Note: the PDK is modified. The flow below ran on ASAP7 with modified .lib files, in which the cells' delays, pin capacitances and power were randomly rescaled. The results are therefore not those of the original ASAP7. The other PDK files (.lef, .gds, wire RC) are unchanged.

### src/rtl/hamming_rx_stage.sv
// Hamming SECDED receive stage: extracts data bits from corrected codewords,
// buffers them in a small FIFO and keeps saturating SEC/DED event counts.
module hamming_rx_stage #(
  parameter int DEPTH    = 4,
  parameter int CNT_W    = 8,
  parameter bit DROP_DED = 1'b1
) (
  input  logic                     clk,
  input  logic                     rst_n,
  input  logic                     in_valid,
  output logic                     in_ready,
  input  logic [7:0]               code_in,
  input  logic [1:0]               error_flag,
  input  logic [2:0]               error_location,
  output logic                     out_valid,
  input  logic                     out_ready,
  output logic [3:0]               out_data,
  output logic [1:0]               out_err,
  output logic [CNT_W-1:0]         sec_count,
  output logic [CNT_W-1:0]         ded_count,
  output logic [2:0]               last_loc,
  input  logic                     clr_counts,
  output logic [$clog2(DEPTH):0]   level
);

  localparam int AW = $clog2(DEPTH);
  localparam int LW = AW + 1;
  localparam logic [LW-1:0] FULL_LVL = LW'(DEPTH);
  localparam logic [LW-1:0] LAST_LVL = LW'(DEPTH - 1);
  localparam logic [LW-1:0] ONE_LVL  = LW'(1);
  localparam logic [AW-1:0] PTR_ONE  = AW'(1);
  localparam logic [CNT_W-1:0] CNT_MAX = {CNT_W{1'b1}};
  localparam logic [CNT_W-1:0] CNT_ONE = CNT_W'(1);

  typedef struct packed {
    logic [1:0] err;
    logic [3:0] data;
  } entry_t;

  typedef enum logic [1:0] {EMPTY, PARTIAL, FULL} state_t;

  state_t          state, state_nx;
  entry_t          mem [DEPTH];
  entry_t          wr_entry, head;
  logic [AW-1:0]   wr_ptr, rd_ptr;
  logic [LW-1:0]   level_nx;
  logic            push, pop;
  logic            is_sec, is_ded, wr_en;

  assign in_ready  = (state != FULL);
  assign out_valid = (state != EMPTY);

  assign push   = in_valid & in_ready;
  assign pop    = out_valid & out_ready;
  assign is_sec = (error_flag == 2'b01);
  assign is_ded = error_flag[1];
  assign wr_en  = push & ~(is_ded & DROP_DED);

  // Layout [c_all, d3, d2, d1, c2, d0, c1, c0]
  assign wr_entry.err  = error_flag;
  assign wr_entry.data = {code_in[6], code_in[5], code_in[4], code_in[2]};

  assign head     = mem[rd_ptr];
  assign out_data = out_valid ? head.data : 4'd0;
  assign out_err  = out_valid ? head.err  : 2'd0;

  always_comb begin
    state_nx = state;
    unique case (state)
      EMPTY:   if (wr_en) state_nx = PARTIAL;
      PARTIAL: begin
        if (wr_en && !pop && level == LAST_LVL)
          state_nx = FULL;
        else if (pop && !wr_en && level == ONE_LVL)
          state_nx = EMPTY;
      end
      FULL:    if (pop) state_nx = PARTIAL;
      default: state_nx = EMPTY;
    endcase
  end

  always_comb begin
    level_nx = level;
    unique case (1'b1)
      (wr_en & ~pop): level_nx = level + ONE_LVL;
      (pop & ~wr_en): level_nx = level - ONE_LVL;
      default:        level_nx = level;
    endcase
  end

  always_ff @(posedge clk or negedge rst_n) begin
    if (!rst_n) begin
      state  <= EMPTY;
      level  <= '0;
      wr_ptr <= '0;
      rd_ptr <= '0;
    end else begin
      state  <= state_nx;
      level  <= level_nx;
      if (wr_en) wr_ptr <= wr_ptr + PTR_ONE;
      if (pop)   rd_ptr <= rd_ptr + PTR_ONE;
    end
  end

  always_ff @(posedge clk or negedge rst_n) begin
    if (!rst_n) begin
      for (int i = 0; i < DEPTH; i++) mem[i] <= '0;
    end else if (wr_en) begin
      mem[wr_ptr] <= wr_entry;
    end
  end

  // Clear wins over any same-cycle increment or location load
  always_ff @(posedge clk or negedge rst_n) begin
    if (!rst_n) begin
      sec_count <= '0;
      ded_count <= '0;
      last_loc  <= '0;
    end else if (clr_counts) begin
      sec_count <= '0;
      ded_count <= '0;
      last_loc  <= '0;
    end else if (push) begin
      if (is_sec && sec_count != CNT_MAX)
        sec_count <= sec_count + CNT_ONE;
      if (is_sec)
        last_loc <= error_location;
      if (is_ded && ded_count != CNT_MAX)
        ded_count <= ded_count + CNT_ONE;
    end
  end

endmodule

### config.mk
export PLATFORM = asap7
export DESIGN_NAME = hamming_rx_stage
export DESIGN_NICKNAME = d
export VERILOG_FILES = /design/src/rtl/hamming_rx_stage.sv
export SDC_FILE = /design/constraint.sdc
export NUM_CORES = 1
export LEC_CHECK = 0
export ABC_AREA = 1
export BUFFER_PORTS_ARGS = -buffer_cell BUFx3_ASAP7_75t_R
export CAP_MARGIN = 20
export CORE_MARGIN = 1
export CORE_UTILIZATION = 30
export CORNER = WC
export CTS_BUF_LIST = BUFx4_ASAP7_75t_R BUFx8_ASAP7_75t_R
export DETAILED_ROUTE_END_ITERATION = 10
export SLEW_MARGIN = 0
export SYNTH_ARGS = -nofsm -noshare
export SYNTH_HDL_FRONTEND = slang
export SYNTH_SLANG_ARGS = --single-unit
export TNS_END_PERCENT = 30
export WC_NLDM_LIB_FILES = /design/modified/asap7sc7p5t_AO_RVT_SS_nldm_211120.lib /design/modified/asap7sc7p5t_INVBUF_RVT_SS_nldm_220122.lib /design/modified/asap7sc7p5t_OA_RVT_SS_nldm_211120.lib /design/modified/asap7sc7p5t_SIMPLE_RVT_SS_nldm_211120.lib /design/modified/asap7sc7p5t_SEQ_RVT_SS_nldm_220123.lib
### constraint.sdc
# times in ps, capacitances in fF
create_clock -name clk -period 413 [get_ports clk]
set_clock_uncertainty 20 [all_clocks]
set_input_delay 20.65 -clock clk [delete_from_list [all_inputs] [get_ports clk]]
set_output_delay 20.65 -clock clk [all_outputs]
set_load 0.5 [all_outputs]
### asap7_excerpts/config.mk
# Some lines of asap7/config.mk
# A value set with ?= is a default, which the design's own settings replace.
export DONT_USE_CELLS          = *x1p*_ASAP7* *xp*_ASAP7*
export DONT_USE_CELLS          += SDF* ICG*
export IO_PLACER_H             ?= M4
export IO_PLACER_V             ?= M5
export PLACE_DENSITY ?= 0.60
export MIN_ROUTING_LAYER       ?= M2
export MIN_CLK_ROUTING_LAYER   ?= M4
export MAX_ROUTING_LAYER       ?= M7
### asap7_excerpts/tech.lef
# Some lines of asap7/lef/asap7_tech_1x_201209.lef
LAYER M2
  TYPE ROUTING ;
  DIRECTION HORIZONTAL ;
  WIDTH 0.018 ;
  PITCH 0.045 0.036 ;
END M2
LAYER M3
  TYPE ROUTING ;
  DIRECTION VERTICAL ;
  PITCH 0.036 ;
  WIDTH 0.018 ;
END M3
LAYER M4
  TYPE ROUTING ;
  DIRECTION HORIZONTAL ;
  PITCH 0.048 ;
  WIDTH 0.024 ;
END M4
LAYER M5
  TYPE ROUTING ;
  DIRECTION VERTICAL ;
  PITCH 0.048 ;
  WIDTH 0.024 ;
END M5
LAYER M6
  TYPE ROUTING ;
  DIRECTION HORIZONTAL ;
  PITCH 0.064 ;
  WIDTH 0.032 ;
END M6
LAYER M7
  TYPE ROUTING ;
  DIRECTION VERTICAL ;
  PITCH 0.064 ;
  WIDTH 0.032 ;
  TYPE ROUTING ;
  DIRECTION VERTICAL ;
END M7
# Some lines of asap7/lef/asap7sc7p5t_28_R_1x_220121a.lef
SITE asap7sc7p5t
  CLASS CORE ;
  SIZE 0.054 BY 0.270 ;
END asap7sc7p5t
### asap7_excerpts/setRC.tcl
# Some lines of asap7/setRC.tcl
# Resistance in kohm and capacitance in fF, per um of wire. Final timing uses extracted values instead.
set_layer_rc -layer M2 -resistance 4.62311E-02 -capacitance 1.84542E-01
set_layer_rc -layer M3 -resistance 3.63251E-02 -capacitance 1.53955E-01
set_layer_rc -layer M4 -resistance 2.03083E-02 -capacitance 1.89434E-01
set_layer_rc -layer M5 -resistance 1.93005E-02 -capacitance 1.71593E-01
set_layer_rc -layer M6 -resistance 1.18619E-02 -capacitance 1.76146E-01
set_layer_rc -layer M7 -resistance 1.25311E-02 -capacitance 1.47030E-01
set_wire_rc -signal -resistance 3.23151E-02 -capacitance 1.73323E-01
set_wire_rc -clock -resistance 5.13971E-02 -capacitance 1.44549E-01
### asap7_excerpts/modified/cells.lib
/* modified .lib (not the original values) */
/* An excerpt, not the whole library; the values are the modified ones that the flow read. Cells:
   for some kinds of gate, the type with the most instances after synthesis of run 1. Some cells of
   the worst setup path after synthesis of run 1 are included. Delay tables are given for some arcs
   of that path, cut to the rows and columns near its slews and loads. Further tables are examples,
   with their first few index points only. Units and nominal conditions, the same in each file, are
   given once. Everything else is left out. */
/* /design/modified/asap7sc7p5t_AO_RVT_SS_nldm_211120.lib (modified) */
library (asap7sc7p5t_AO_RVT_SS_nldm_211120) {
  delay_model : table_lookup;
  capacitive_load_unit (1,ff);
  leakage_power_unit : "1pW";
  time_unit : "1ps";
  voltage_unit : "1V";
  nom_voltage : 0.63;
  lu_table_template (delay_template_7x7_x1) {
    variable_1 : input_net_transition;
    variable_2 : total_output_net_capacitance;
  }
  cell (AO21x1_ASAP7_75t_R) {
    area : 0.08748;
    leakage_power () {
      value : 1595.57;
    }
    pin (Y) {
      direction : output;
      function : "(A1 * A2) + (B)";
      max_capacitance : 46.08;
      timing () {
        related_pin : "A1";
        timing_sense : positive_unate;
        timing_type : combinational;
        cell_rise (delay_template_7x7_x1) {
          index_1 ("5, 10, 20");
          index_2 ("0.72, 1.44, 2.88");
          values ( \
            "26.0022, 31.5353, 41.7294", \
            "27.3328, 32.8692, 43.0619", \
            "29.9064, 35.4067, 45.6027" \
          );
        }
      }
    }
    pin (A1) {
      direction : input;
      capacitance : 0.504216;
    }
    pin (A2) {
      direction : input;
      capacitance : 0.517687;
    }
    pin (B) {
      direction : input;
      capacitance : 0.518558;
    }
  }
}
/* /design/modified/asap7sc7p5t_INVBUF_RVT_SS_nldm_220122.lib (modified) */
library (asap7sc7p5t_INVBUF_RVT_SS_nldm_211120) {
  lu_table_template (delay_template_7x7_x1) {
    variable_1 : input_net_transition;
    variable_2 : total_output_net_capacitance;
  }
  cell (BUFx2_ASAP7_75t_R) {
    area : 0.0729;
    leakage_power () {
      value : 1074.96;
    }
    pin (Y) {
      direction : output;
      function : "A";
      max_capacitance : 92.16;
    }
    pin (A) {
      direction : input;
      capacitance : 0.35455;
    }
  }
  cell (BUFx3_ASAP7_75t_R) {
    area : 0.08748;
    pin (Y) {
      direction : output;
      function : "A";
      max_capacitance : 92.16;
      timing () {
        related_pin : "A";
        timing_sense : positive_unate;
        timing_type : combinational;
        cell_rise (delay_template_7x7_x1) {
          index_1 ("20, 40, 80");
          index_2 ("2.88, 5.76, 11.52");
          values ( \
            "23.1578, 28.1789, 37.6654", \
            "28.2192, 33.2177, 42.6974", \
            "35.6124, 40.743, 50.2951" \
          );
        }
      }
    }
    pin (A) {
      direction : input;
      capacitance : 0.411395;
    }
  }
  cell (INVx1_ASAP7_75t_R) {
    area : 0.04374;
    leakage_power () {
      value : 403.08;
    }
    pin (Y) {
      direction : output;
      function : "!A";
      max_capacitance : 46.08;
    }
    pin (A) {
      direction : input;
      capacitance : 0.578766;
    }
  }
  cell (INVx3_ASAP7_75t_R) {
    area : 0.0729;
    pin (Y) {
      direction : output;
      function : "!A";
      max_capacitance : 92.16;
      timing () {
        related_pin : "A";
        timing_sense : negative_unate;
        timing_type : combinational;
        cell_rise (delay_template_7x7_x1) {
          index_1 ("40, 80");
          index_2 ("1.44, 2.88");
          values ( \
            "17.8413, 23.561", \
            "23.2645, 31.2063" \
          );
        }
      }
    }
    pin (A) {
      direction : input;
      capacitance : 1.64217;
    }
  }
}
/* /design/modified/asap7sc7p5t_OA_RVT_SS_nldm_211120.lib (modified) */
library (asap7sc7p5t_OA_RVT_SS_nldm_211120) {
  lu_table_template (delay_template_7x7_x1) {
    variable_1 : input_net_transition;
    variable_2 : total_output_net_capacitance;
  }
  power_lut_template (power_template_7x7_x1) {
    variable_1 : input_transition_time;
    variable_2 : total_output_net_capacitance;
  }
  cell (OA21x2_ASAP7_75t_R) {
    area : 0.10206;
    pin (Y) {
      direction : output;
      function : "(A1 * B) + (A2 * B)";
      max_capacitance : 92.16;
      timing () {
        related_pin : "A2";
        timing_sense : positive_unate;
        timing_type : combinational;
        cell_rise (delay_template_7x7_x1) {
          index_1 ("20, 40");
          index_2 ("1.44, 2.88, 5.76");
          values ( \
            "25.4741, 29.7259, 37.2021", \
            "30.1508, 34.3843, 41.8364" \
          );
        }
      }
    }
    pin (A1) {
      direction : input;
      capacitance : 0.425794;
    }
    pin (A2) {
      direction : input;
      capacitance : 0.450627;
    }
    pin (B) {
      direction : input;
      capacitance : 0.441235;
    }
  }
  cell (OAI21x1_ASAP7_75t_R) {
    area : 0.11664;
    leakage_power () {
      value : 1030.97;
    }
    pin (Y) {
      direction : output;
      function : "(!A1 * !A2) + (!B)";
      max_capacitance : 46.08;
      internal_power () {
        related_pin : "B";
        when : "(!A1 * A2)";
        rise_power (power_template_7x7_x1) {
          index_1 ("5, 10");
          index_2 ("0.72, 1.44, 2.88");
          values ( \
            "0.270726, 0.274113, 0.277085", \
            "0.265913, 0.269293, 0.274086" \
          );
        }
      }
    }
    pin (A1) {
      direction : input;
      capacitance : 0.853439;
    }
    pin (A2) {
      direction : input;
      capacitance : 0.725725;
    }
    pin (B) {
      direction : input;
      capacitance : 0.969075;
    }
  }
}
/* /design/modified/asap7sc7p5t_SIMPLE_RVT_SS_nldm_211120.lib (modified) */
library (asap7sc7p5t_SIMPLE_RVT_SS_nldm_211120) {
  lu_table_template (delay_template_7x7_x1) {
    variable_1 : input_net_transition;
    variable_2 : total_output_net_capacitance;
  }
  power_lut_template (power_template_7x7_x1) {
    variable_1 : input_transition_time;
    variable_2 : total_output_net_capacitance;
  }
  cell (AND2x2_ASAP7_75t_R) {
    area : 0.08748;
    leakage_power () {
      value : 1332.49;
    }
    pin (Y) {
      direction : output;
      function : "(A * B)";
      max_capacitance : 92.16;
      timing () {
        related_pin : "A";
        timing_sense : positive_unate;
        timing_type : combinational;
        cell_rise (delay_template_7x7_x1) {
          index_1 ("5, 10");
          index_2 ("1.44, 2.88");
          values ( \
            "26.6317, 31.9717", \
            "27.9737, 33.3111" \
          );
        }
      }
    }
    pin (A) {
      direction : input;
      capacitance : 0.420646;
    }
    pin (B) {
      direction : input;
      capacitance : 0.460965;
    }
  }
  cell (NAND2x1_ASAP7_75t_R) {
    area : 0.08748;
    leakage_power () {
      value : 560.945;
    }
    pin (Y) {
      direction : output;
      function : "(!A) + (!B)";
      max_capacitance : 46.08;
      timing () {
        related_pin : "B";
        timing_sense : negative_unate;
        timing_type : combinational;
        cell_rise (delay_template_7x7_x1) {
          index_1 ("40, 80");
          index_2 ("0.72, 1.44");
          values ( \
            "14.0944, 17.9265", \
            "18.7716, 23.9804" \
          );
        }
      }
      internal_power () {
        related_pin : "B";
        rise_power (power_template_7x7_x1) {
          index_1 ("5, 10");
          index_2 ("0.72, 1.44");
          values ( \
            "0.232251, 0.239516", \
            "0.222712, 0.231809" \
          );
        }
      }
    }
    pin (A) {
      direction : input;
      capacitance : 0.813911;
    }
    pin (B) {
      direction : input;
      capacitance : 0.813511;
    }
  }
  cell (NOR2x1_ASAP7_75t_R) {
    area : 0.08748;
    leakage_power () {
      value : 987.347;
    }
    pin (Y) {
      direction : output;
      function : "(!A * !B)";
      max_capacitance : 46.08;
      timing () {
        related_pin : "B";
        timing_sense : negative_unate;
        timing_type : combinational;
        cell_fall (delay_template_7x7_x1) {
          index_1 ("20, 40");
          index_2 ("1.44, 2.88");
          values ( \
            "20.0522, 27.4646", \
            "26.8338, 35.2869" \
          );
        }
      }
    }
    pin (A) {
      direction : input;
      capacitance : 0.68635;
    }
    pin (B) {
      direction : input;
      capacitance : 0.697627;
    }
  }
  cell (OR3x1_ASAP7_75t_R) {
    area : 0.08748;
    leakage_power () {
      value : 973.409;
    }
    pin (Y) {
      direction : output;
      function : "(A) + (B) + (C)";
      max_capacitance : 46.08;
      timing () {
        related_pin : "A";
        timing_sense : positive_unate;
        timing_type : combinational;
        cell_rise (delay_template_7x7_x1) {
          index_1 ("5, 10, 20");
          index_2 ("0.72, 1.44");
          values ( \
            "14.6306, 18.3371", \
            "15.957, 19.6816", \
            "18.6021, 22.307" \
          );
        }
      }
    }
    pin (A) {
      direction : input;
      capacitance : 0.373442;
    }
    pin (B) {
      direction : input;
      capacitance : 0.347414;
    }
    pin (C) {
      direction : input;
      capacitance : 0.347768;
    }
  }
  cell (TIEHIx1_ASAP7_75t_R) {
    area : 0.04374;
    leakage_power () {
      value : 0.914101;
    }
    pin (H) {
      direction : output;
      function : "1";
    }
  }
  cell (XOR2x2_ASAP7_75t_R) {
    area : 0.16038;
    leakage_power () {
      value : 1514.1;
    }
    pin (Y) {
      direction : output;
      function : "(A * !B) + (!A * B)";
      max_capacitance : 92.16;
      timing () {
        related_pin : "A";
        timing_sense : positive_unate;
        timing_type : combinational;
        when : "!B";
        cell_rise (delay_template_7x7_x1) {
          index_1 ("5, 10");
          index_2 ("1.44, 2.88, 5.76");
          values ( \
            "30.1288, 35.6977, 45.2928", \
            "31.4573, 37.0143, 46.6026" \
          );
        }
      }
    }
    pin (A) {
      direction : input;
      capacitance : 0.593078;
    }
    pin (B) {
      direction : input;
      capacitance : 0.630809;
    }
  }
}
/* /design/modified/asap7sc7p5t_SEQ_RVT_SS_nldm_220123.lib (modified) */
library (asap7sc7p5t_SEQ_RVT_SS_nldm_220123) {
  lu_table_template (delay_template_7x7) {
    variable_1 : input_net_transition;
    variable_2 : total_output_net_capacitance;
  }
  power_lut_template (passive_power_template_7x1) {
    variable_1 : input_transition_time;
  }
  cell (DFFASRHQNx1_ASAP7_75t_R) {
    area : 0.37908;
    leakage_power () {
      value : 2522.77;
    }
    pin (QN) {
      direction : output;
      function : "IQN";
      max_capacitance : 46.08;
      timing () {
        related_pin : "CLK";
        timing_sense : non_unate;
        timing_type : rising_edge;
        cell_fall (delay_template_7x7) {
          index_1 ("5, 10");
          index_2 ("2.88, 5.76");
          values ( \
            "103.894, 124.444", \
            "105.75, 126.286" \
          );
        }
      }
    }
    pin (CLK) {
      direction : input;
      capacitance : 0.364545;
      internal_power () {
        when : "(!D * !RESETN * !SETN * !QN)";
        rise_power (passive_power_template_7x1) {
          index_1 ("5, 10");
          values ( \
            "0.201655, 0.200161" \
          );
        }
      }
    }
    pin (D) {
      direction : input;
      capacitance : 0.443361;
    }
    pin (RESETN) {
      direction : input;
      capacitance : 0.591381;
    }
    pin (SETN) {
      direction : input;
      capacitance : 0.862184;
    }
    ff (IQN,IQNN) {
      clear : "!SETN";
      clocked_on : "CLK";
      next_state : "!D";
      preset : "!RESETN";
    }
  }
}
Results with the modified .lib:
== Cells and area after synthesis of run 1, for the excerpt's cell types ==
Cells by type
  NAND2x1: number 65, area of all instances 5.686 um2
  INVx1: number 55, area of all instances 2.406 um2
  DFFASRHQNx1: number 52, area of all instances 19.712 um2
  OAI21x1: number 26, area of all instances 3.033 um2
  OA21x2: number 20, area of all instances 2.041 um2
  AO21x1: number 15, area of all instances 1.312 um2
  OR3x1: number 9, area of all instances 0.787 um2
  NOR2x1: number 8, area of all instances 0.700 um2
  XOR2x2: number 7, area of all instances 1.123 um2
  BUFx2: number 6, area of all instances 0.437 um2
  BUFx3: number 4, area of all instances 0.350 um2
  INVx3: number 4, area of all instances 0.292 um2
  AND2x2: number 2, area of all instances 0.175 um2
  TIEHIx1: number 1, area of all instances 0.044 um2
  types not in the excerpt (13): number 51, area of all instances 7.290 um2
  total: number 325, area of all instances 45.388 um2

== Slew, load and delay along the worst setup path after synthesis of run 1 ==
Ideal clock, no wire load.
Launch
  kind: reg-to-reg
  clock arrival at the launching flip-flop: 0.0 ps
Arcs
  DFFASRHQNx1: arc CLK -> QN, transitions rise -> fall, slew at the input 0.0 ps, output load 3.67 fF, arc delay 107.7 ps
  INVx3: arc A -> Y, transitions fall -> rise, slew at the input 67.5 ps, output load 2.38 fF, arc delay 26.3 ps
  NAND2x2: arc B -> Y, transitions rise -> fall, slew at the input 31.7 ps, output load 3.48 fF, arc delay 13.5 ps
  NAND3x2: arc A -> Y, transitions fall -> rise, slew at the input 15.6 ps, output load 4.48 fF, arc delay 17.5 ps
  NOR2x1: arc B -> Y, transitions rise -> fall, slew at the input 32.5 ps, output load 2.72 fF, arc delay 31.4 ps
  NAND2x1: arc B -> Y, transitions fall -> rise, slew at the input 42.7 ps, output load 1.22 fF, arc delay 17.2 ps
  BUFx3: arc A -> Y, transitions rise -> rise, slew at the input 22.0 ps, output load 6.32 fF, arc delay 29.6 ps
  OA21x2: arc A2 -> Y, transitions rise -> rise, slew at the input 27.0 ps, output load 0.44 fF, arc delay 24.2 ps
End of the path
  arrival time: 267.4 ps
  data required time: 360.2 ps
  path slack: 92.8 ps

Results with the modified .lib:
==> flow_metrics.py, run 1 <==
metrics = {
    "timing": {
        "slew_headroom": 0.2125,
        "max_freq_ghz": 2.593,
        "hold_slack_ps": -1.046,
        "tightest_slew_ps": 252.0,
        "post-route-period-util": 0.9338,
        "rsz0062_at_grt": "false",
        "setup-violations-final": 0,
        "min_period_ps": 385.7,
        "finalSetupTns_ps": 0,
        "final_max_slew_viol_count": 0,
        "finalHoldViolations": 3,
    },
    "floorplan": {
        "coreArea_um2": 148.9,
        "num_rows": 45,
        "die-height_um": 14.30,
        "start_util": 0.3048,
        "die-area_um2": 204.5,
        "io_pins": 48,
        "dieWidth_um": 14.30,
    },
    "yosys": {
        "synth_warnings": 1,
        "synth.most_common_cell": "NAND2x1",
        "avgSynthCellArea_um2": 0.1397,
        "postSynthCellCount": 325,
        "synth_top_area_share": 0.4343,
        "synthArstFlopShare": 1.000,
        "synth_area_leaders": "DFFASRHQNx1 (43%), NAND2x1 (13%), OAI21x1 (6.7%)",
        "synth-seq-cells": 52,
        "ys_types": 27,
        "yosys.area.top_type": "DFFASRHQNx1",
        "synth_ff_type": "DFFASRHQNx1",
        "yosys-top-cells-count": "NAND2x1 (65), INVx1 (55), DFFASRHQNx1 (52), OAI21x1 (26), OA21x2 (20)",
        "syn_area_um2": 45.39,
        "ys_seq_area_frac": 0.4343,
    },
    "placement": {
        "io_buffers": 43,
        "routabilityCongestion": 0.5334,
        "hpwl_um": 565.5,
    },
    "detailed_routing": {
        "wl_per_cell_um": 1.515,
        "dr_wl_m3_um": 415,
        "firstDrtPassIters": 3,
        "drt-m2-wl_um": 349,
        "drcViolationCount": 0,
        "vias_per_cell": 5.554,
        "wl_m4_um": 47,
        "num_vias": 3049,
        "antenna_left": 0,
        "drtIter0Drc": 48,
        "wirelength_um": 832,
    },
    "clock_tree": {
        "cts_made_buffers": 5,
        "clk_pin_slew_ps": 34,
        "cts.sinks": 52,
        "cts_tree": "done",
        "cts-root-buf": "BUFx4",
        "cts_resized": 0,
        "clk_path_buf_depth": 2,
        "clkLatencyLatePin_ps": 62,
        "htreeDepth": 2,
        "postCtsSetupBuffers": 0,
    },
    "worst_setup_path": {
        "critPathSlowestCell": "DFFASRHQNx1",
        "critPathMaxStageDelay_ps": 93,
        "r2r.worst_path.cells": 7,
        "crit_arrival_ps": 345,
        "rrSetupSlack_ps": 40,
        "cp_max_fo": 14,
        "critical_path.endpoint_type": "output port",
        "r2r-start": "state[1]",
        "cp.required_ps": 372,
        "path_cells": "BUFx6f, INVx1, BUFx6f, AOI21x1, OAI21x1, INVx1, BUFx3",
        "criticalPathCategory": "reg2out",
        "timing.critical_path.buf_inv": 5,
        "r2r_end": "mem[3]",
        "start_kind": "flip-flop",
        "crit_family": "buffers and inverters",
    },
    "cells_and_area": {
        "multi_input_area_um2": 21.39,
        "syn_to_final_growth_pct": 25.54,
        "nets": 476,
        "fill_cells": 754,
        "fin_util": 0.3826,
        "n_antenna_cell": 0,
        "drive_above_1_share": 0.3224,
        "regArea_um2": 19.71,
    },
    "power_and_ir_drop": {
        "p_int_mw": 0.3432,
        "clockPowerShare": 0.141,
        "p_per_area_mw_per_mm2": 8794,
        "leakage_nw": 335.5,
        "p_comb_frac": 0.525,
        "vdd.ir_drop.worst_mv": 2.389,
        "p_sw_frac": 0.3144,
        "p_switching_mw": 0.1576,
        "seqPwrFrac": 0.333,
    },
    "grt": {
        "grt_pass1_wl_um": 1384,
        "grt_overflow": 0,
        "grt_max_degree": 53,
        "track_usage": 0.05183,
        "grt_pass1_vias": 3012,
    },
    "worst_hold_path": {
        "hold_class": "in2async",
    },
    "outcome": {
        "status": "finished, violations left",
        "violations": "hold timing",
    },
    "run": {
        "cap_violations": 0,
    },
}
-- logic make-up after synthesis --
kind of cell	synth area share
xor+xnor	0.02859
flops	0.4343
buf+inv	0.09348
simple gates	0.2528
compound gates	0.1898
other cells	0.0009637
-- registers in the layout, summed over array words and instances, names as in the netlist --
| signal | flops |
|---|---|
| rd_ptr | 2 |
| mem | 24 |
| sec_count | 8 |
| last_loc | 3 |
| state | 2 |
| ded_count | 8 |
| wr_ptr | 2 |
| level | 3 |
-- through the flow --
stage | hold slack (ps) | worst slack, ps | power, mW | instance area (µm²) | instances
2_1_floorplan | -27.60 | 92.80 | 0.3543 | 47.62 | 376
3_3_place_gp | 19.04 | 47.52 | 0.4168 | 53.13 | 499
3_5_place_dp | 18.60 | 41.10 | 0.4185 | 53.13 | 499
4_1_cts | 1.490 | 23.75 | 0.5055 | 56.98 | 549
5_1_grt | 1.224 | 7.301 | 0.5216 | 56.98 | 549
6_report | -1.046 | 27.33 | 0.5011 | 56.98 | 549
-- per-layer routing --
| layer | part of all wire | vias up | GRT usage |
|---|---|---|---|
| M1 | - | 1217 | - |
| M2 | 0.42 | 1709 | 0.1154 |
| M3 | 0.50 | 95 | 0.1063 |
| M4 | 0.056 | 28 | 0.01587 |
| M5 | 0.023 | 0 | 0.01395 |
| M6 | 0 | 0 | 0 |
| M7 | 0 | - | 0 |
-- placed cells by master (no fill, tap or decap) --
cell type	netlist	layout
NAND2x1	65	65
INVx1	55	55
DFFASRHQNx1	52	52
TIEHIx1	1	52
BUFx3	4	43
BUFx2	6	42
OAI21x1	26	26
OA21x2	20	20
AO21x1	15	15
NAND3x1	13	13
AOI21x1	10	10
OR3x1	9	9
NAND2x2	8	8
NOR2x1	8	8
XOR2x2	7	7
OAI22x1	5	5
BUFx4	0	5
INVx3	4	4
INVx2	4	4
BUFx6f	1	3
OA211x2	2	2
NAND3x2	2	2
NOR2x2	2	2
AND2x2	2	2
INVx4	0	2
AO21x2	1	1
XOR2x1	1	1
INVx5	0	1
-- power by group through the flow --
stage,clock [mW],sequential [mW],combinational (mW)
6_report,0.0708,0.167,0.263
5_1_grt,0.0759,0.169,0.277
3_3_place_gp,0,0.169,0.248
2_1_floorplan,0,0.166,0.189
4_1_cts,0.0729,0.167,0.265
3_5_place_dp,0,0.170,0.249
-- final cells by class --
class / instances / area share
flip-flops and latches: 52 / 0.3460
repair buffers: 88 / 0.1274
multi-input cells: 196 / 0.3754
inverters: 63 / 0.05143
well taps: 90 / 0.04606
tie cells: 52 / 0.03992
clock buffers: 5 / 0.008956
clock inverters: 3 / 0.004862
-- worst max-delay path by stage --
stage / from / slack (ps) / depth (start not counted) / to
after floorplan: state[1] / 93 / 7 / mem[12]
after global placement: sec_count[1] / 48 / 7 / sec_count[2]
after detailed placement: sec_count[1] / 41 / 7 / sec_count[2]
after CTS: rd_ptr[0] / 24 / 7 / out_err[0]
after global routing: rd_ptr[1] / 7 / 7 / out_data[1]
final: rd_ptr[1] / 27 / 7 / out_data[1]
-- worst min-delay path: stages --
cell and delay (ps):
BUFx2 14, BUFx3 15, BUFx2 90
-- timing repair --
item                                    in CTS  in global routing
hold endpoints to repair                    95                  0
endpoints found under the setup margin       0                  0
hold buffers                                42                  0
Note: power is estimated with default switching activity, not from simulation.
==> inputs of run 2 (changes only) <==
Settings changed: REMOVE_ABC_BUFFERS from default to 1.
Results with the modified .lib:
==> run 2 against run 1 <==
  * The run still ends with hold timing unresolved
  * Highest routed layer unchanged
  * Critical endpoint is now out_err[0]
  * Setup slack better by 6.9 ps
  * Flip-flop and latch count did not move
  * Sequential share of layout area up 0.089 points
==> flow_metrics.py, run 2 (synthesis results as in run 1) <==
metrics = {
    "detailed_routing": {
        "vias_per_cell": 5.676,
        "drcViolationCount": 0,
        "drtIter0Drc": 76,
        "firstDrtPassIters": 2,
        "wl_m4_um": 54,
        "wirelength_um": 831,
        "num_vias": 3105,
        "dr_wl_m3_um": 404,
        "drt-m2-wl_um": 344,
        "wl_per_cell_um": 1.519,
        "antenna_left": 0,
    },
    "clock_tree": {
        "htreeDepth": 2,
        "cts_made_buffers": 5,
        "postCtsSetupBuffers": 0,
        "clk_pin_slew_ps": 32,
        "clkLatencyLatePin_ps": 61,
        "cts.sinks": 52,
        "cts-root-buf": "BUFx4",
        "cts_tree": "done",
        "clk_path_buf_depth": 2,
    },
    "worst_setup_path": {
        "cp_max_fo": 7,
        "crit_arrival_ps": 338,
        "start_kind": "flip-flop",
        "r2r.worst_path.cells": 7,
        "r2r-start": "state[1]",
        "critical_path.endpoint_type": "output port",
        "cp.required_ps": 372,
        "crit_end": "out_err[0]",
        "criticalPathCategory": "reg2out",
        "rrSetupSlack_ps": 42,
        "r2r_end": "mem[12]",
        "critPathLaunch": "rd_ptr[0]",
    },
    "timing": {
        "slew_headroom": 0.1857,
        "finalHoldViolations": 4,
        "setup-violations-final": 0,
        "final_max_slew_viol_count": 0,
        "finalSetupTns_ps": 0,
        "max_freq_ghz": 2.640,
        "tightest_slew_ps": 260.6,
        "min_period_ps": 378.8,
        "hold_slack_ps": -0.7876,
        "fin_ws_ps": 34.21,
        "post-route-period-util": 0.9172,
        "rsz0062_at_grt": "false",
    },
    "cells_and_area": {
        "largest_reg_flops": 24,
        "final_common_cell": "NAND2x1",
        "syn_to_final_growth_pct": 25.22,
        "reg.largest.list": "mem: 24 flops, ded_count: 8 flops, sec_count: 8 flops",
        "nets": 474,
        "fill_cells": 720,
        "n_antenna_cell": 0,
        "largest-register": "mem",
        "drive_above_1_share": 0.3195,
        "final_cell_mix": "NAND2x1 (65), INVx1 (55), DFFASRHQNx1 (52), TIEHIx1 (52), BUFx3 (43)",
    },
    "grt": {
        "track_usage": 0.05325,
        "grt_pass1_wl_um": 1406,
        "grt_overflow": 0,
        "grt_pass1_vias": 3034,
        "grt_max_degree": 53,
    },
    "power_and_ir_drop": {
        "p_comb_frac": 0.526,
        "vdd.ir_drop.worst_mv": 2.726,
        "clockPowerShare": 0.140,
        "p_per_area_mw_per_mm2": 8826,
        "p_sw_frac": 0.3158,
        "seqPwrFrac": 0.334,
        "p_int_mw": 0.3429,
        "leakage_nw": 334.0,
        "p_switching_mw": 0.1584,
    },
    "run": {
        "cap_violations": 0,
    },
    "outcome": {
        "violations": "hold timing",
        "status": "finished, violations left",
    },
    "floorplan": {
        "io_pins": 48,
        "num_rows": 45,
        "coreArea_um2": 148.9,
        "start_util": 0.3048,
        "dieWidth_um": 14.30,
        "die-area_um2": 204.5,
        "die-height_um": 14.30,
    },
    "placement": {
        "io_buffers": 43,
        "routabilityCongestion": 0.5057,
        "dp_slack_ps": 41.58,
        "hpwl_um": 556.6,
    },
    "worst_hold_path": {
        "hold_class": "in2async",
    },
}
==> run 2: cell count changes in the layout (fill, tap and decap cells not counted) <==
cell	change
BUFx2	-2
INVx5	+1
INVx3	+1
INVx4	-2
==> run 2: power groups by stage <==
stage	Sequential, mW	Clock (mW)	Combinational (mW)
floorplan	0.171	0	0.171
global placement	0.169	0	0.248
detailed placement	0.170	0	0.250
CTS	0.167	0.0728	0.266
global route	0.170	0.0759	0.278
finish	0.167	0.0703	0.264
==> run 2: critical path: stages (launching register included) <==
cell	delay, ps
DFFASRHQNx1	99
INVx1	64
AO21x1	47
AOI21x1	16
OAI21x1	17
INVx1	13
BUFx3	19
==> run 2: through the flow <==
| step | area, µm² | util | cells | total power [mW] | hold WS (ps) |
|---|---|---|---|---|---|
| global route | 56.83 | 0.3816 | 547 | 0.5245 | 1.478 |
| CTS | 56.83 | 0.3816 | 547 | 0.5062 | 0.02358 |
| global placement | 53.13 | 0.3567 | 499 | 0.4179 | 18.68 |
| floorplan | 46.31 | - | 363 | 0.3419 | -27.60 |
| detailed placement | 53.13 | 0.3567 | 499 | 0.4197 | 19.74 |
| finish | 56.83 | 0.3816 | 547 | 0.5016 | -0.7876 |
==> run 2: timing repair <==
action,CTS,global route
hold buffers,40,0
hold endpoints to repair,95,0
resized for setup,0,0
==> run 2: final cells by class <==
class,instances,area [µm²],share of cell area
repair buffers,86,7.115,0.1252
well taps,90,2.624,0.04618
inverters,63,2.931,0.05156
multi-input cells,196,21.39,0.3763
clock inverters,3,0.2770,0.004874
flip-flops and latches,52,19.71,0.3468
tie cells,52,2.274,0.04002
clock buffers,5,0.5103,0.008979
==> run 2: how the worst min path moves through the flow <==
stage | end | start
after global placement | last_loc[1] | error_location[1]
after global routing | sec_count[3] | clr_counts
final | ded_count[3] | rst_n
after CTS | state[0] | error_flag[1]
after detailed placement | last_loc[2] | error_location[2]
after floorplan | ded_count[0] | rst_n
==> run 2: per-layer routing <==
metal  share of wire  track usage
M2              0.41       0.1185
M3              0.49       0.1060
M4             0.065      0.01740
M5             0.034      0.01754
M6                 0            0
M7                 0            0
==> inputs of run 3 (changes only) <==
Settings changed: ABC_AREA 1 to default.
Clock period 413 ps to 312 ps, I/O delays scaled along.
Results with the modified .lib:
==> run 3 against run 2 <==
  * Critical path depth decreased by 1
  * Combinational power grew 48%
  * Largest power group unchanged
  * Hold slack gained 2.0 ps
  * Sequential power up 31%
  * Via count is 0.55% higher
  * Setup slack worse by 69 ps
  * The run ends with setup timing unresolved
  * Die area is 7.4% lower
  * Area after synthesis decreased by 8.5%
==> flow_metrics.py, run 3 <==
metrics = {
    "worst_setup_path": {
        "start_kind": "flip-flop",
        "critPathSlowestCell": "DFFASRHQNx1",
        "critical_path.endpoint_type": "flip-flop",
        "cp.required_ps": 328,
        "criticalPathCategory": "reg2reg",
        "path_cells": "OR5x1, OR4x1, AND5x2, XNOR2x1, AND2x4",
        "crit_arrival_ps": 362,
        "cp_max_fo": 3,
        "critPathMaxStageDelay_ps": 99,
        "rrSetupSlack_ps": -34,
    },
    "timing": {
        "finalHoldViolations": 0,
        "hold_slack_ps": 1.241,
        "finalSetupTns_ps": -877.6,
        "slew_headroom": 0.2681,
        "final_max_slew_viol_count": 0,
        "setup-violations-final": 49,
        "rsz0062_at_grt": "true",
        "max_freq_ghz": 2.887,
        "fin_ws_ps": -34.38,
        "tightest_slew_ps": 234.2,
        "min_period_ps": 346.4,
        "post-route-period-util": 1.110,
    },
    "floorplan": {
        "coreArea_um2": 136.0,
        "num_rows": 43,
        "die-height_um": 13.76,
        "start_util": 0.3052,
        "dieWidth_um": 13.76,
        "die-area_um2": 189.4,
        "io_pins": 48,
    },
    "cells_and_area": {
        "drive_above_1_share": 0.4410,
        "n_antenna_cell": 0,
        "final_cell_mix": "DFFASRHQNx1 (52), TIEHIx1 (52), BUFx6f (44), INVx1 (43), BUFx3 (43)",
        "regArea_um2": 19.71,
        "largest-register": "mem",
        "nets": 466,
        "syn_to_final_growth_pct": 42.24,
        "reg.largest.list": "mem: 24 flops, ded_count: 8 flops, sec_count: 8 flops",
        "multi_input_area_um2": 18.60,
        "fill_cells": 680,
        "fin_util": 0.4341,
        "largest_reg_flops": 24,
    },
    "placement": {
        "io_buffers": 43,
        "routabilityCongestion": 0.5115,
        "dp_slack_ps": -43.49,
        "hpwl_um": 592.9,
    },
    "yosys": {
        "yosys-top-cells-count": "DFFASRHQNx1 (52), INVx1 (44), AO21x1 (27), NOR2x1 (23), NAND2x1 (21)",
        "ys_types": 34,
        "yosys.area.top_type": "DFFASRHQNx1",
        "syn_area_um2": 41.52,
        "synth.most_common_cell": "DFFASRHQNx1",
        "synth_warnings": 1,
        "synth_area_leaders": "DFFASRHQNx1 (47%), AO21x1 (5.7%), OA211x2 (5.3%)",
        "synth_ff_type": "DFFASRHQNx1",
        "avgSynthCellArea_um2": 0.1427,
        "ys_seq_area_frac": 0.4747,
        "synth-seq-cells": 52,
        "synthArstFlopShare": 1.000,
        "synth_top_area_share": 0.4747,
        "postSynthCellCount": 291,
    },
    "power_and_ir_drop": {
        "p_per_area_mw_per_mm2": 11820,
        "vdd.ir_drop.worst_mv": 3.756,
        "leakage_nw": 446.9,
    },
    "detailed_routing": {
        "vias_per_cell": 5.836,
        "wl_per_cell_um": 1.566,
        "drcViolationCount": 0,
        "num_vias": 3122,
        "firstDrtPassIters": 4,
        "wirelength_um": 838,
        "drtIter0Drc": 79,
        "antenna_left": 0,
    },
    "clock_tree": {
        "cts-root-buf": "BUFx4",
        "clkLatencyLatePin_ps": 60,
        "clk_pin_slew_ps": 31,
        "cts_tree": "done",
        "cts_made_buffers": 5,
        "htreeDepth": 2,
        "cts.sinks": 52,
        "clk_path_buf_depth": 2,
    },
    "grt": {
        "grt_pass1_vias": 2957,
        "track_usage": 0.05598,
        "grt_pass1_wl_um": 1394,
        "grt_max_degree": 53,
        "grt_overflow": 0,
    },
    "run": {
        "cap_violations": 0,
    },
    "outcome": {
        "status": "finished, violations left",
        "violations": "setup timing",
    },
    "worst_hold_path": {
        "hold_class": "in2async",
    },
}
-- run 3: cell types whose count changed in the layout (fill, tap and decap cells not counted), moves of 9 or more --
cell     previous run  this run
BUFx6f              3        44
INVx1              55        43
AND3x1              0         9
OA211x2             2        19
NAND3x1            13         0
OA21x2             20        11
AO21x1             15        26
OAI21x1            26         4
NAND2x1            65        19
-- run 3: cells by family (layout without fill, tap and decap cells) --
family	count (synthesis)	in the layout	synth area share
AO/OA/AOI/OAI	68	68	0.1724
XOR/XNOR	10	10	0.03968
flip-flops	52	52	0.4747
other	1	52	0.001053
AND/OR/NAND/NOR	91	91	0.2131
buffers and inverters	69	176	0.09902
-- run 3: path summary, 6_finish.rpt --
check,startpoint,endpoint,depth (start not counted)
max reg2reg,sec_count[4],sec_count[3],5
max,sec_count[4],sec_count[3],5
max in group asynchronous,rst_n,mem[1],3
min,rst_n,level[2],3
min reg2reg,mem[23],mem[23],1
min in group clk,out_ready,rd_ptr[1],4
-- run 3: critical path: cells and delay by family (launching register included) --
family,cells,cell delay [ps]
and+or+nand+nor,4,184
DFF,1,99
xor gates and xnor gates,1,18
-- run 3: metrics by stage --
step / total power [mW] / area, µm² / cells
2_1_floorplan: 0.4312 / 41.70 / 319
3_5_place_dp: 0.5808 / 53.51 / 486
6_report: 0.6980 / 59.06 / 535
4_1_cts: 0.6984 / 58.38 / 532
3_3_place_gp: 0.5778 / 53.51 / 486
5_1_grt: 0.7278 / 59.06 / 535
-- run 3: metal layers --
metal	global-route usage	wire length [µm]	up-vias
M1	-	-	1210
M4	0.01781	60	22
M7	0	0	-
M6	0	0	0
M5	0.01427	19	0
M2	0.1297	344	1756
M3	0.1117	414	134
-- run 3: timing repair --
| item | in CTS | in global routing |
|---|---|---|
| endpoints found under the hold margin | 90 | 0 |
| pin swaps | 45 | 11 |
| resized for setup | 16 | 5 |
| hold buffers | 33 | 0 |
| setup buffers | 5 | 3 |
| setup endpoints to repair | 49 | 55 |
-- run 3: where the power goes --
part	internal (mW)	switching [mW]	total, mW
clock network	0.0429	0.0459	0.0888
logic	0.280	0.110	0.390
registers	0.186	0.0327	0.219
-- run 3: final cells by class --
class	instances	area share
clock buffers	5	0.008640
clock inverters	3	0.004196
inverters	46	0.03555
multi-input cells	169	0.3150
flip-flops and latches	52	0.3337
well taps	86	0.04246
tie cells	52	0.03851
repair buffers	122	0.2219
